<file path="src/rtl/key_pkg.sv">
// Shared definitions for the key debouncer: per-channel FSM encoding and
// default timing constants for a 50 MHz system clock.
package key_pkg;

    // Default timing at 50 MHz: 20 ms sample period, 1 s long-press
    localparam int unsigned KEY_CLK_DIV_20MS = 1_000_000;
    localparam int unsigned KEY_LONG_1S      = 50;

    // Per-channel FSM state
    typedef logic [1:0] key_fsm_t;
    localparam key_fsm_t ST_RELEASED = 2'd0;
    localparam key_fsm_t ST_PRESSED  = 2'd1;
    localparam key_fsm_t ST_HELD     = 2'd2;

endpackage

</file>
<file path="src/rtl/key_debounce_multi_if.sv">
// Key debouncer bus: raw key levels in, debounced levels and event pulses out.
//   key_in      raw asynchronous key levels
//   key_state   debounced level, 1 = pressed
//   key_press   1-clk pulse on released->pressed
//   key_release 1-clk pulse on pressed->released
//   key_long    1-clk pulse once per press after the long-press hold time
//   any_event   OR of all event pulses
//   sample_tick 1-clk strobe at each sample instant
// master = key source / consumer side, slave = debouncer side.
interface key_debounce_multi_if #(
    parameter int unsigned N_KEYS = 16
);
    logic [N_KEYS-1:0] key_in;
    logic [N_KEYS-1:0] key_state;
    logic [N_KEYS-1:0] key_press;
    logic [N_KEYS-1:0] key_release;
    logic [N_KEYS-1:0] key_long;
    logic              any_event;
    logic              sample_tick;

    modport master (
        output key_in,
        input  key_state, key_press, key_release, key_long, any_event, sample_tick
    );

    modport slave (
        input  key_in,
        output key_state, key_press, key_release, key_long, any_event, sample_tick
    );
endinterface

</file>
<file path="src/rtl/key_debounce_ch.sv">
// One debounce channel: 2-flop synchroniser, stability counter, hold counter
// and RELEASED/PRESSED/HELD FSM, all advanced only on the shared sample tick.
//   clk, rstn   clock, async active-low reset
//   tick_i      shared sample strobe
//   key_i       raw key level
//   state_o     debounced level, 1 = pressed (registered)
//   press_o     press pulse (registered)
//   release_o   release pulse (registered)
//   long_o      long-press pulse (registered)
//   evt_c_o     next-cycle value of press|release|long (combinational)
module key_debounce_ch
    import key_pkg::*;
#(
    parameter int unsigned STABLE_SAMPLES = 3,
    parameter int unsigned LONG_TICKS     = KEY_LONG_1S,
    parameter bit          ACTIVE_LOW     = 1'b1
) (
    input  logic clk,
    input  logic rstn,
    input  logic tick_i,
    input  logic key_i,
    output logic state_o,
    output logic press_o,
    output logic release_o,
    output logic long_o,
    output logic evt_c_o
);

    localparam int unsigned DW = $clog2(STABLE_SAMPLES + 1);
    localparam int unsigned HW = (LONG_TICKS == 0) ? 1 : $clog2(LONG_TICKS + 1);

    logic          sync1_q, sync2_q;
    logic [DW-1:0] dcnt_q, dcnt_d;
    logic [HW-1:0] hcnt_q, hcnt_d;
    key_fsm_t      st_q, st_d;
    logic          state_q, state_d;
    logic          press_q, press_d;
    logic          rel_q, rel_d;
    logic          long_q, long_d;
    logic          smp;
    logic          qual;

    // Normalised sample: 1 = pressed regardless of pin polarity
    assign smp = sync2_q ^ ACTIVE_LOW;

    // Synchroniser, reset to the released pin level
    always_ff @(posedge clk or negedge rstn) begin
        if (!rstn) begin
            sync1_q <= ACTIVE_LOW;
            sync2_q <= ACTIVE_LOW;
        end else begin
            sync1_q <= key_i;
            sync2_q <= sync1_q;
        end
    end

    // State and output registers
    always_ff @(posedge clk or negedge rstn) begin
        if (!rstn) begin
            dcnt_q  <= '0;
            hcnt_q  <= '0;
            st_q    <= ST_RELEASED;
            state_q <= 1'b0;
            press_q <= 1'b0;
            rel_q   <= 1'b0;
            long_q  <= 1'b0;
        end else begin
            dcnt_q  <= dcnt_d;
            hcnt_q  <= hcnt_d;
            st_q    <= st_d;
            state_q <= state_d;
            press_q <= press_d;
            rel_q   <= rel_d;
            long_q  <= long_d;
        end
    end

    // Qualification, hold counting and FSM transitions
    always_comb begin
        dcnt_d  = dcnt_q;
        hcnt_d  = hcnt_q;
        st_d    = st_q;
        press_d = 1'b0;
        rel_d   = 1'b0;
        long_d  = 1'b0;
        qual    = 1'b0;

        if (tick_i) begin
            // Any agreeing sample restarts qualification
            if (smp != state_q) begin
                if (dcnt_q == DW'(STABLE_SAMPLES - 1)) begin
                    qual   = 1'b1;
                    dcnt_d = '0;
                end else begin
                    dcnt_d = dcnt_q + DW'(1);
                end
            end else begin
                dcnt_d = '0;
            end

            case (st_q)
                ST_RELEASED: begin
                    if (qual) begin
                        st_d    = ST_PRESSED;
                        press_d = 1'b1;
                        hcnt_d  = '0;
                    end
                end
                ST_PRESSED: begin
                    // Release wins over long-press on the same tick
                    if (qual) begin
                        st_d   = ST_RELEASED;
                        rel_d  = 1'b1;
                        hcnt_d = '0;
                    end else if ((LONG_TICKS != 0) && (hcnt_q == HW'(LONG_TICKS - 1))) begin
                        st_d   = ST_HELD;
                        long_d = 1'b1;
                    end else if (hcnt_q != '1) begin
                        hcnt_d = hcnt_q + HW'(1);
                    end
                end
                ST_HELD: begin
                    if (qual) begin
                        st_d   = ST_RELEASED;
                        rel_d  = 1'b1;
                        hcnt_d = '0;
                    end
                end
                default: begin
                    st_d = ST_RELEASED;
                end
            endcase
        end

        state_d = (st_d != ST_RELEASED);
    end

    assign state_o   = state_q;
    assign press_o   = press_q;
    assign release_o = rel_q;
    assign long_o    = long_q;
    assign evt_c_o   = press_d | rel_d | long_d;

endmodule

</file>
<file path="src/rtl/key_debounce_multi.sv">
// N-channel push-button debouncer: shared sample-tick divider feeding one
// key_debounce_ch per key, plus a registered any-event flag.
//   clk    system clock
//   rstn   async active-low reset
//   bus    key_debounce_multi_if slave: key_in in; key_state, key_press,
//          key_release, key_long, any_event, sample_tick out (all registered)
module key_debounce_multi
    import key_pkg::*;
#(
    parameter int unsigned N_KEYS         = 16,
    parameter int unsigned CLK_DIV        = KEY_CLK_DIV_20MS,
    parameter int unsigned STABLE_SAMPLES = 3,
    parameter int unsigned LONG_TICKS     = KEY_LONG_1S,
    parameter bit          ACTIVE_LOW     = 1'b1
) (
    input  logic                 clk,
    input  logic                 rstn,
    key_debounce_multi_if.slave  bus
);

    localparam int unsigned CW = (CLK_DIV > 1) ? $clog2(CLK_DIV) : 1;

    logic [CW-1:0]     cnt_q, cnt_d;
    logic              tick_q, tick_d;
    logic              any_q, any_d;
    logic [N_KEYS-1:0] evt_c;
    logic [N_KEYS-1:0] state_w, press_w, rel_w, long_w;

    // Divider; tick register is high exactly while cnt_q == CLK_DIV-1
    always_comb begin
        cnt_d  = (cnt_q == CW'(CLK_DIV - 1)) ? '0 : cnt_q + CW'(1);
        tick_d = (cnt_d == CW'(CLK_DIV - 1));
        any_d  = |evt_c;
    end

    always_ff @(posedge clk or negedge rstn) begin
        if (!rstn) begin
            cnt_q  <= '0;
            tick_q <= 1'b0;
            any_q  <= 1'b0;
        end else begin
            cnt_q  <= cnt_d;
            tick_q <= tick_d;
            any_q  <= any_d;
        end
    end

    for (genvar i = 0; i < int'(N_KEYS); i++) begin : g_ch
        key_debounce_ch #(
            .STABLE_SAMPLES (STABLE_SAMPLES),
            .LONG_TICKS     (LONG_TICKS),
            .ACTIVE_LOW     (ACTIVE_LOW)
        ) u_ch (
            .clk       (clk),
            .rstn      (rstn),
            .tick_i    (tick_q),
            .key_i     (bus.key_in[i]),
            .state_o   (state_w[i]),
            .press_o   (press_w[i]),
            .release_o (rel_w[i]),
            .long_o    (long_w[i]),
            .evt_c_o   (evt_c[i])
        );
    end

    assign bus.key_state   = state_w;
    assign bus.key_press   = press_w;
    assign bus.key_release = rel_w;
    assign bus.key_long    = long_w;
    assign bus.any_event   = any_q;
    assign bus.sample_tick = tick_q;

endmodule
</file>
<file path="src/flat_wrapper.sv">
// flat-port wrapper written by rule: the top's interface ports become plain ports
module key_debounce_multi_flat import key_pkg::*;
#(
    parameter int unsigned N_KEYS         = 16,
    parameter int unsigned CLK_DIV        = KEY_CLK_DIV_20MS,
    parameter int unsigned STABLE_SAMPLES = 3,
    parameter int unsigned LONG_TICKS     = KEY_LONG_1S,
    parameter bit          ACTIVE_LOW     = 1'b1
)
  (clk, rstn, bus_key_in, bus_key_state, bus_key_press, bus_key_release, bus_key_long, bus_any_event, bus_sample_tick);
  key_debounce_multi_if #(.N_KEYS(N_KEYS)) bus_i ();
  input  logic clk;
  input  logic rstn;
  input wire logic [$bits(bus_i.key_in)-1:0] bus_key_in;
  output wire logic [$bits(bus_i.key_state)-1:0] bus_key_state;
  output wire logic [$bits(bus_i.key_press)-1:0] bus_key_press;
  output wire logic [$bits(bus_i.key_release)-1:0] bus_key_release;
  output wire logic [$bits(bus_i.key_long)-1:0] bus_key_long;
  output wire logic [$bits(bus_i.any_event)-1:0] bus_any_event;
  output wire logic [$bits(bus_i.sample_tick)-1:0] bus_sample_tick;
  assign bus_i.key_in = bus_key_in;
  assign bus_key_state = bus_i.key_state;
  assign bus_key_press = bus_i.key_press;
  assign bus_key_release = bus_i.key_release;
  assign bus_key_long = bus_i.key_long;
  assign bus_any_event = bus_i.any_event;
  assign bus_sample_tick = bus_i.sample_tick;
  key_debounce_multi #(.N_KEYS(N_KEYS), .CLK_DIV(CLK_DIV), .STABLE_SAMPLES(STABLE_SAMPLES), .LONG_TICKS(LONG_TICKS), .ACTIVE_LOW(ACTIVE_LOW)) u_core (.clk(clk), .rstn(rstn), .bus(bus_i));
endmodule
</file>
<file path="config.mk">
export PLATFORM = ihp-sg13g2
export DESIGN_NAME = key_debounce_multi_flat
export DESIGN_NICKNAME = d
export VERILOG_FILES = /design/src/rtl/key_pkg.sv /design/src/rtl/key_debounce_multi_if.sv /design/src/rtl/key_debounce_ch.sv /design/src/rtl/key_debounce_multi.sv /design/src/flat_wrapper.sv
export SDC_FILE = /design/constraint.sdc
export NUM_CORES = 1
export LEC_CHECK = 0
export ABC_AREA = 1
export CORE_MARGIN = 20
export CORE_UTILIZATION = 65
export DETAILED_ROUTE_END_ITERATION = 10
export DONT_BUFFER_PORTS = 1
export PLACE_DENSITY = 0.92
export SLEW_MARGIN = 20
export SYNTH_ARGS = -nofsm -noshare
export SYNTH_HDL_FRONTEND = slang
export SYNTH_SLANG_ARGS = --single-unit
</file>
<file path="constraint.sdc">
create_clock -name clk -period 3.2 [get_ports clk]
set_input_delay 0.32 -clock clk [delete_from_list [all_inputs] [get_ports clk]]
set_output_delay 0.32 -clock clk [all_outputs]
set_load 0.02 [all_outputs]
</file>
==> qor.csv, run 1 <==
metric;value;unit
Max Cap Viol;0;
Slew @ Worst Pin;0.4399;ns
Top FF cell, synth;dfrbpq_1;
IO Count;84;
Synth Net Count;1536;
Yosys top cell by area;dfrbpq_1;
Resized Gates After CTS;0;
CTS buffer count;44;
Clock Skews;0.01118;ns
most common cell in the netlist;inv_1;
Core Area;35210;um^2
Worst EP required;3.38;ns
Synth area leaders;dfrbpq_1 58%, inv_1 6.5%, nand2_1 5.3%;
H-tree Lvls;3;
PD cells;307.4;nW/um^2
CTS hold repair buffers;0;
Via density;6.622;
Mapped Area;23620;um^2
synth cell count leaders;284 x inv_1, 278 x dfrbpq_1, 174 x nand2_1;
Synth Instances;1518;
fraction of layout instances using a drive strength above 1;4.056;%
Initial Util;67.09;%
Final Hold Viols;0;
DR pass1 iterations;6;
routed vias;9960;
tap cells;0;
Hold Crit Class;primary input to flop;
Overall Global Routing Usage;9.489;%
Synth top area share;57.66;%
setup bufs post-CTS;0;
period utilisation layout;56.47;%
DR DRC count;0;
post-layout minimum cycle time;1.807;ns
distinct cell type count after synthesis;26;
1st-iter DRT viols;675;
grt Metal2 use;25.73;%
first-pass GRT wire length;61340;um
# clock sinks;278;
critical path arrival;1.99;ns
Setup TNS Final;0;ns
die area;53190;um^2
largest net degree at the start of global routing;279;
Crit Path Max Fanout;4;
Most Crowded Layer GR;Metal2;
Die Ht;230.6;um
sequential area share after synthesis;57.66;%
post-DP HPWL;27320;um
initial antenna violation count;0;
IO Port Bufs;0;
antenna fix cells;0;
Metal3 Use GR;13.20;%
post-DR wirelength/cell;25.98;um
GRT Metal4 Usage;0.4883;%
routability congestion estimate from global placement;0.5173;
GRT overflow;0;
total power;7.740;mW
mean post-synth cell area;15.56;um^2
worst skew pair latency;0.31;ns
Bufs on Longest Clock Path;3;
final WL;39080;um
Worst R2R Path Depth;10;
final setup violation count;0;
Setup CP Type;flop to flop;
hold path depth;1;
Max Slew Vio Count;0;
Peak VDD IR;0.004338;V
vias in the first global route;9292;
relative slew slack;82.46;%
post-synthesis register bit count;278;
synth warn;1;
RSZ-0062 raised after global routing;no;
fin nets;1518;
clock slew at reported path FFs;0.02;ns
# rows;49;
status;finished, final reports clean;
leakage power;807.0;nW
CP endpoint kind;flop;
TritonCTS clock tree;done;
Root Buffer;buf_8;
Die Width;230.6;um
max-fanout violation count;0;
Fmax;553.4;MHz
Syn-to-layout area delta;6.614;%
Setup crit start kind;flop;
number of routed nets with antenna violations;0;
[cells in the final DEF (no fill, tap or decap)]
| cell type | n |
|---|---|
| o21ai_1 | 116 |
| xnor2_1 | 29 |
| xor2_1 | 15 |
| or3_1 | 1 |
| nor3_1 | 58 |
| buf_8 | 9 |
| and2_1 | 15 |
| nand2b_1 | 32 |
| and3_1 | 4 |
| nor4_1 | 18 |
| nand2_1 | 174 |
| buf_16 | 40 |
| nand3b_1 | 20 |
| buf_1 | 24 |
| a21o_1 | 7 |
| a22oi_1 | 5 |
| a21oi_1 | 98 |
| nor2b_1 | 10 |
| nand3_1 | 89 |
| nor2_2 | 3 |
| inv_1 | 284 |
| nand4_1 | 30 |
| nand2_2 | 2 |
| inv_2 | 1 |
| nor2_1 | 136 |
| dfrbpq_1 | 278 |
| nor3_2 | 4 |
| nor2b_2 | 2 |
[final timing paths]
| check | slack [ns] | to | start |
|---|---|---|---|
| max in group asynchronous | 2.72 | u_core.g_ch[2].u_ch.st_q[1] | rstn |
| hold reg to reg | 0.19 | u_core.g_ch[1].u_ch.sync2_q | u_core.g_ch[1].u_ch.sync1_q |
| min in group asynchronous | 0.15 | u_core.g_ch[5].u_ch.press_o | rstn |
| setup reg to reg | 1.39 | u_core.bus.sample_tick | u_core.cnt_q[1] |
| setup / recovery | 1.39 | u_core.bus.sample_tick | u_core.cnt_q[1] |
| hold / removal | 0.06 | u_core.g_ch[7].u_ch.sync1_q | bus_key_in[7] |
[cell families (layout without fill, tap and decap cells)]
kind of cell / count (synthesis) / in the layout / synth area share [%]
simple gates: 598 / 598 / 21.53
buf+inv: 372 / 358 / 9.280
flops: 278 / 278 / 57.66
compound gates: 226 / 226 / 8.826
xor+xnor: 44 / 44 / 2.704
[state kept, by name, indices dropped and copies added (netlist names)]
| register | flops |
|---|---|
| u_core.cnt_q | 20 |
| u_core.bus.sample_tick | 1 |
| u_core.g_ch.u_ch.dcnt_q | 32 |
| u_core.g_ch.u_ch.press_o | 16 |
| u_core.g_ch.u_ch.long_o | 16 |
| u_core.g_ch.u_ch.state_o | 16 |
| u_core.g_ch.u_ch.hcnt_q | 96 |
| u_core.g_ch.u_ch.st_q | 32 |
| u_core.g_ch.u_ch.release_o | 16 |
| u_core.bus.any_event | 1 |
| u_core.g_ch.u_ch.sync2_q | 16 |
| u_core.g_ch.u_ch.sync1_q | 16 |
[metrics by stage]
stage / hold slack (ns) / util, % / cell area [um^2] / setup slack, ns / cells
final: 0.06021 / 71.53 / 25180 / 1.393 / 1504
after global routing: 0.02488 / 71.53 / 25180 / 1.233 / 1504
after CTS: 0.03616 / 71.53 / 25180 / 1.399 / 1504
after detailed placement: 0.1842 / 65.75 / 23150 / 1.468 / 1454
after global placement: 0.1848 / 65.75 / 23150 / 1.544 / 1454
after floorplan: 0.1836 / - / 23620 / 1.745 / 1518
[worst max-delay path, cell delays in order, from the launching register on]
cell	delay [ns]
dfrbpq_1	0.22
nand2_2	0.10
nor2_2	0.08
nand4_1	0.23
nor3_2	0.13
nand3_1	0.24
nor3_2	0.21
a21oi_1	0.12
nor2_1	0.14
nand3_1	0.16
nor2b_2	0.06
[routing by layer]
metal | wire length, um | part of all wire (%)
Metal5 | 0 | 0
Metal2 | 21150 | 54
Metal4 | 2682 | 6.9
Metal3 | 15240 | 39
[layout make-up]
cell class	count	area, um^2
multi-input combinational	868	7809
timing repair buffer	24	174.2
sequential	278	13620
fill	1404	10020
clock inverter	1	7.258
clock buffer	49	2027
inverter	284	1546
[power breakdown]
group	switching, mW	internal [mW]
logic	0.00816	0.00627
clock network	0.999	2.02
registers	0.00424	4.71
(Power assumes the default switching activity.)
==> run 2: changes to the inputs <==
--- a/config.mk
+++ b/config.mk
@@ -7,10 +7,10 @@
 export LEC_CHECK = 0
 export ABC_AREA = 1
 export CORE_MARGIN = 20
-export CORE_UTILIZATION = 65
+export CORE_UTILIZATION = 62
 export DETAILED_ROUTE_END_ITERATION = 10
 export DONT_BUFFER_PORTS = 1
-export PLACE_DENSITY = 0.92
+export PLACE_DENSITY = 0.88
 export SLEW_MARGIN = 20
 export SYNTH_ARGS = -nofsm -noshare
 export SYNTH_HDL_FRONTEND = slang
==> constraint.sdc (replaced) <==
create_clock -name clk -period 1.7 [get_ports clk]
set_input_delay 0.17 -clock clk [delete_from_list [all_inputs] [get_ports clk]]
set_output_delay 0.17 -clock clk [all_outputs]
set_load 0.02 [all_outputs]
==> run 2 against run 1 <==
Wire length down 0.45%; first-iteration DRC count up 3.6%; sequential power up 88%; sequential cell count unchanged; clock skew up 0.0017 ns; critical path depth up 1; design area up 2.2%; fmax up 9.1%; largest cell class unchanged; highest routed layer is now Metal5.
==> qor.csv, run 2 (synthesis results as in run 1) <==
metric;value;unit;change
status;finished, final reports clean;;
Critical Path, Cell by Cell;nand2_2 -> nor2_2 -> nand4_1 -> nor3_2 -> nand3_1 -> buf_4 -> nor3_2 -> nand3_1 -> nand2_1 -> nor2b_2 -> nor2b_2;;
die area;55310;um^2;+4.0%
Peak VDD IR;0.007063;V;+63%
routability congestion estimate from global placement;0.5056;;-2.3%
placed insts;1477;;+1.6%
PD cells;567.5;nW/um^2;+85%
Crit Path Max Fanout;4;;unchanged
most frequent cells in the layout;283 x inv_1, 278 x dfrbpq_1, 172 x nand2_1, 134 x nor2_1, 116 x o21ai_1;;
Setup crit start kind;flop;;
Root Buffer;buf_8;;
Final Hold Viols;0;;unchanged
CTS buffer count;44;;unchanged
Hold Crit Class;primary input to async pin;;
DR pass1 iterations;5;;-1
Worst EP required;1.87;ns;-1.51 ns
number of routed nets with antenna violations;0;;unchanged
antenna fix cells;0;;unchanged
IO Count;84;;unchanged
Max Cap Viol;0;;unchanged
Syn-to-layout area delta;8.988;%;
TritonCTS clock tree;done;;
vias in the first global route;9398;;+1.1%
Non-Filler Instances;1550;;+3.1%
Slowest-stage cell, CP;dfrbpq_1;;
# rows;50;;+2.0%
post-DR wirelength/cell;25.10;um;-3.4%
Die Ht;235.2;um;+2.0%
Setup CP Type;flop to flop;;
post-DP HPWL;27310;um;about the same
Die Width;235.2;um;+2.0%
critical path arrival;1.83;ns;-0.16 ns
final setup violation count;0;;unchanged
Via density;6.421;;-3.0%
Bufs and invs on worst path;1;;+1
relative slew slack;84.12;%;+1.7 points
number of fill cells;1503;;+7.1%
# clock sinks;278;;unchanged
CP max stage delay;0.21;ns;-0.03 ns
CP top delay family;simple AND/OR/NAND/NOR gates;;
1st-iter DRT viols;699;;+3.6%
leakage power;883.6;nW;+9.5%
Reg with most FFs;u_core.g_ch.u_ch.hcnt_q;;
max-fanout violation count;0;;unchanged
post-layout minimum cycle time;1.657;ns;-0.1503 ns
routed vias;9952;;-0.080%
Overall Global Routing Usage;9.094;%;-0.40 points
Worst R2R Path Depth;11;;+1
Clock Skews;0.01291;ns;+0.001730 ns
IO Port Bufs;0;;unchanged
fin nets;1564;;+3.0%
tap cells;0;;unchanged
cell depth of the worst setup path;11;;+1
largest net degree at the start of global routing;279;;unchanged
Core Area;36830;um^2;+4.6%
top flop regs;u_core.g_ch.u_ch.hcnt_q: 96 flops, u_core.g_ch.u_ch.dcnt_q: 32 flops, u_core.g_ch.u_ch.st_q: 32 flops;;
clock slew at reported path FFs;0.03;ns;about the same
Bufs on Longest Clock Path;3;;unchanged
Initial Util;64.13;%;-3.0 points
first-pass GRT wire length;60880;um;-0.74%
Slew @ Worst Pin;0.3983;ns;-0.04164 ns
initial antenna violation count;0;;unchanged
commonest non-fill, non-tap cell in the layout;inv_1;;
max FFs per register;96;;unchanged
Final Util;69.89;%;-1.6 points
Fmax;603.6;MHz;+9.1%
final WL;38910;um;-0.45%
period utilisation layout;97.45;%;+41 points
H-tree Lvls;3;;unchanged
worst skew pair latency;0.31;ns;about the same
GRT overflow;0;;unchanged
DR DRC count;0;;unchanged
Max Slew Vio Count;0;;unchanged
CP endpoint kind;flop;;
fraction of layout instances using a drive strength above 1;5.097;%;+1.0 points
run 2: worst paths after layout:
kind / start / endpoint / slack [ns]
setup / recovery: u_core.cnt_q[0] / u_core.bus.sample_tick / 0.04
hold / removal: rstn / u_core.g_ch[15].u_ch.hcnt_q[4] / 0.007
setup reg to reg: u_core.cnt_q[0] / u_core.bus.sample_tick / 0.04
hold reg to reg: u_core.g_ch[11].u_ch.sync1_q / u_core.g_ch[11].u_ch.sync2_q / 0.19
max in group asynchronous: rstn / u_core.g_ch[0].u_ch.hcnt_q[1] / 1.42
min in group clk: u_core.g_ch[11].u_ch.sync1_q / u_core.g_ch[11].u_ch.sync2_q / 0.19
run 2: worst register-to-register path, stage by stage (launching register included):
cell,delay [ns]
dfrbpq_1,0.21
nand2_2,0.10
nor2_2,0.10
nand4_1,0.18
nor3_2,0.13
nand3_1,0.13
buf_4,0.11
nor3_2,0.13
nand3_1,0.15
nand2_1,0.06
nor2b_2,0.12
nor2b_2,0.11
run 2: per-layer routing:
layer | track usage (%) | routed length [um]
Metal2 | 24.69 | 21540
Metal3 | 12.84 | 15630
Metal4 | 0.1825 | 1719
Metal5 | 0 | 10
run 2: repair_timing:
item | CTS | global route
setup endpoints to repair | 0 | 15
setup buffers | 0 | 7
resized for setup | 0 | 14
endpoints found under the hold margin | 16 | 0
hold buffers | 16 | 0
run 2: report_power, final:
| group | internal [mW] | total [mW] | switching [mW] |
|---|---|---|---|
| registers | 8.86 | 8.87 | 0.00838 |
| clock network | 3.79 | 5.69 | 1.90 |
| logic | 0.0315 | 0.0500 | 0.0183 |
| total | 12.7 | 14.6 | 1.92 |
run 2: layout make-up:
class                      instances  area (um^2)  area share [%]
multi-input combinational        868         7864           30.55
sequential                       278        13620           52.90
timing repair buffer              70        678.6           2.636
clock inverter                     1        7.258         0.02819
inverter                         284         1548           6.012
clock buffer                      49         2027           7.873
run 2: metrics by stage:
step                      total power [mW]  setup WS [ns]  hold WS, ns  instance area [um^2]  setup TNS [ns]
after floorplan                      8.960         0.2451       0.1836                 23620               0
after global placement               8.961        0.05500       0.1843                 23330               0
after detailed placement             8.964        0.05600       0.1842                 23330               0
after CTS                            14.62        0.02528       0.1452                 25620               0
after global routing                 14.87       -0.06289      0.08836                 25740        -0.06289
final                                14.61        0.04335     0.006558                 25740               0
==> run 3: changes to the inputs <==
--- a/config.mk
+++ b/config.mk
@@ -11,6 +11,7 @@
 export DETAILED_ROUTE_END_ITERATION = 10
 export DONT_BUFFER_PORTS = 1
 export PLACE_DENSITY = 0.88
+export REMOVE_ABC_BUFFERS = 1
 export SLEW_MARGIN = 20
 export SYNTH_ARGS = -nofsm -noshare
 export SYNTH_HDL_FRONTEND = slang
==> run 3 against run 2 <==
Global-route usage barely moved; first-iteration DRC count is 1.6% higher; die area unchanged; hold slack worse by 0.0055 ns; sequential power about the same; setup slack improved by 0.038 ns; power decreased by 0.27%; critical path type unchanged; critical endpoint unchanged; largest cell class unchanged; highest routed layer unchanged.
==> qor.csv, run 3 (synthesis results as in run 1) <==
metric;value;unit;change
fin nets;1567;;+0.19%
CP max stage delay;0.23;ns;+0.02 ns
Reg with most FFs;u_core.g_ch.u_ch.hcnt_q;;
die area;55310;um^2;unchanged
post-layout minimum cycle time;1.619;ns;-0.03772 ns
Setup crit start kind;flop;;
Bufs and invs on worst path;0;;-1
Slowest-stage cell, CP;nand4_1;;
vias in the first global route;9432;;+0.36%
post-DP HPWL;27000;um;-1.1%
PD cells;566.0;nW/um^2;-0.26%
tap cells;0;;unchanged
Metal4 WL post-DR;1497;um;-13%
first-pass GRT wire length;60650;um;-0.39%
DR pass1 iterations;4;;-1
largest net degree at the start of global routing;279;;unchanged
Die Ht;235.2;um;unchanged
fraction of layout instances using a drive strength above 1;4.701;%;-0.40 points
post-DR wirelength/cell;24.47;um;-2.5%
Final Util;69.89;%;about the same
IO Count;84;;unchanged
antenna fix cells;0;;unchanged
Clock Skews;0.005015;ns;-0.007891 ns
1st-iter DRT viols;710;;+1.6%
leakage power;887.5;nW;+0.44%
CP endpoint kind;flop;;
CP top delay family;simple AND/OR/NAND/NOR gates;;
DRT Metal2 WL;20800;um;-3.5%
Critical Path Source;u_core.cnt_q[1];;
Core Area;36830;um^2;unchanged
max-fanout violation count;0;;unchanged
worst reg-to-reg setup slack;0.08;ns;+0.04 ns
Peak VDD IR;0.01162;V;+64%
Bufs on Longest Clock Path;3;;unchanged
Worst EP required;1.88;ns;about the same
TritonCTS clock tree;done;;
Fmax;617.7;MHz;+2.3%
cell depth of the worst setup path;10;;-1
Slew @ Worst Pin;0.4559;ns;+0.05762 ns
Crit Path Max Fanout;4;;unchanged
clock slew at reported path FFs;0.03;ns;about the same
IO Port Bufs;0;;unchanged
CTS buffer count;44;;unchanged
number of routed nets with antenna violations;0;;unchanged
# rows;50;;unchanged
routability congestion estimate from global placement;0.5111;;+1.1%
Critical Path, Cell by Cell;nand2_2 -> nor3_2 -> nand4_1 -> nor3_2 -> nand4_1 -> nor3_1 -> nor2b_1 -> nor2_1 -> nand3_1 -> nor2b_2;;
status;finished, final reports clean;;
routed vias;9889;;-0.63%
# clock sinks;278;;unchanged
Max Slew Vio Count;0;;unchanged
CP endpoint;u_core.bus.sample_tick;;
Root Buffer;buf_8;;
commonest non-fill, non-tap cell in the layout;inv_1;;
top flop regs;u_core.g_ch.u_ch.hcnt_q: 96 flops, u_core.g_ch.u_ch.dcnt_q: 32 flops, u_core.g_ch.u_ch.st_q: 32 flops;;
Initial Util;64.13;%;unchanged
max FFs per register;96;;unchanged
Via density;6.368;;-0.82%
Syn-to-layout area delta;8.980;%;about the same
RSZ-0062 raised after global routing;yes;;
Hold Crit Class;primary input to async pin;;
reg-to-reg startpoint;u_core.cnt_q[1];;
Final Hold Viols;0;;unchanged
period utilisation layout;95.23;%;-2.2 points
Overall Global Routing Usage;9.052;%;-0.042 points
total power;14.57;mW;-0.27%
FF-to-FF End;u_core.bus.sample_tick;;
DR DRC count;0;;unchanged
H-tree Lvls;3;;unchanged
final WL;38000;um;-2.3%
Max Cap Viol;0;;unchanged
final setup violation count;0;;unchanged
critical path arrival;1.80;ns;-0.03 ns
Setup CP Type;flop to flop;;
WL Metal3;15680;um;+0.32%
GRT overflow;0;;unchanged
initial antenna violation count;0;;unchanged
most frequent cells in the layout;283 x inv_1, 278 x dfrbpq_1, 173 x nand2_1, 134 x nor2_1, 116 x o21ai_1;;
relative slew slack;81.82;%;-2.3 points
Die Width;235.2;um;unchanged
Worst R2R Path Depth;10;;-1
worst skew pair latency;0.30;ns;about the same
==> run 3: cell count changes in the layout (fill, tap and decap cells not counted), sizes merged <==
| cell | before | now |
|---|---|---|
| buf | 103 | 106 |
==> run 3: final cells by class <==
| class | count | area (um^2) |
|---|---|---|
| Sequential cell | 278 | 13620 |
| Fill cell | 1479 | 11090 |
| Multi-Input combinational cell | 868 | 7842 |
| Clock buffer | 49 | 2027 |
| Inverter | 284 | 1548 |
| Timing Repair Buffer | 73 | 698.5 |
| Clock inverter | 1 | 7.258 |
==> run 3: metrics by stage <==
stage | setup slack [ns] | instance area (um^2) | std cells | setup TNS, ns | hold slack, ns
finish | 0.08107 | 25740 | 1553 | 0 | 0.001035
detailed placement | 0.04909 | 23400 | 1486 | 0 | 0.1842
CTS | 0.03570 | 25700 | 1552 | 0 | 0.1085
global placement | 0.1585 | 23400 | 1486 | 0 | 0.1844
floorplan | -1.423 | 22970 | 1430 | -199.32 | 0.1836
global route | -0.03160 | 25740 | 1553 | -0.03160 | 0.05337
==> run 3: repair_timing <==
item | 4_1_cts | 5_1_grt
endpoints found under the setup margin | 0 | 12
endpoints found under the hold margin | 16 | 0
setup buffers | 0 | 1
resized for setup | 0 | 9
hold buffers | 16 | 0
==> run 3: report_power, final <==
part	switching, mW	internal, mW	total [mW]
Sequential	0.00757	8.86	8.87
Clock	1.86	3.79	5.65
Combinational	0.0196	0.0316	0.0513
==> run 3: worst min-delay path by stage <==
| stage | cells after the start | to | start |
|---|---|---|---|
| final | 0 | u_core.g_ch[15].u_ch.state_o | rstn |
| after global placement | 0 | u_core.g_ch[8].u_ch.sync2_q | u_core.g_ch[8].u_ch.sync1_q |
| after floorplan | 0 | u_core.g_ch[0].u_ch.sync2_q | u_core.g_ch[0].u_ch.sync1_q |
| after CTS | 0 | u_core.g_ch[15].u_ch.state_o | rstn |
| after global routing | 0 | u_core.g_ch[15].u_ch.state_o | rstn |
| after detailed placement | 0 | u_core.g_ch[4].u_ch.sync2_q | u_core.g_ch[4].u_ch.sync1_q |
==> run 3: layer usage <==
metal	GRT usage (%)	vias to the layer above	part of all wire [%]
Metal3	13.21	307	41
Metal1	-	5096	-
Metal5	0	-	0.058
Metal2	24.13	4484	55
Metal4	0.07935	2	3.9
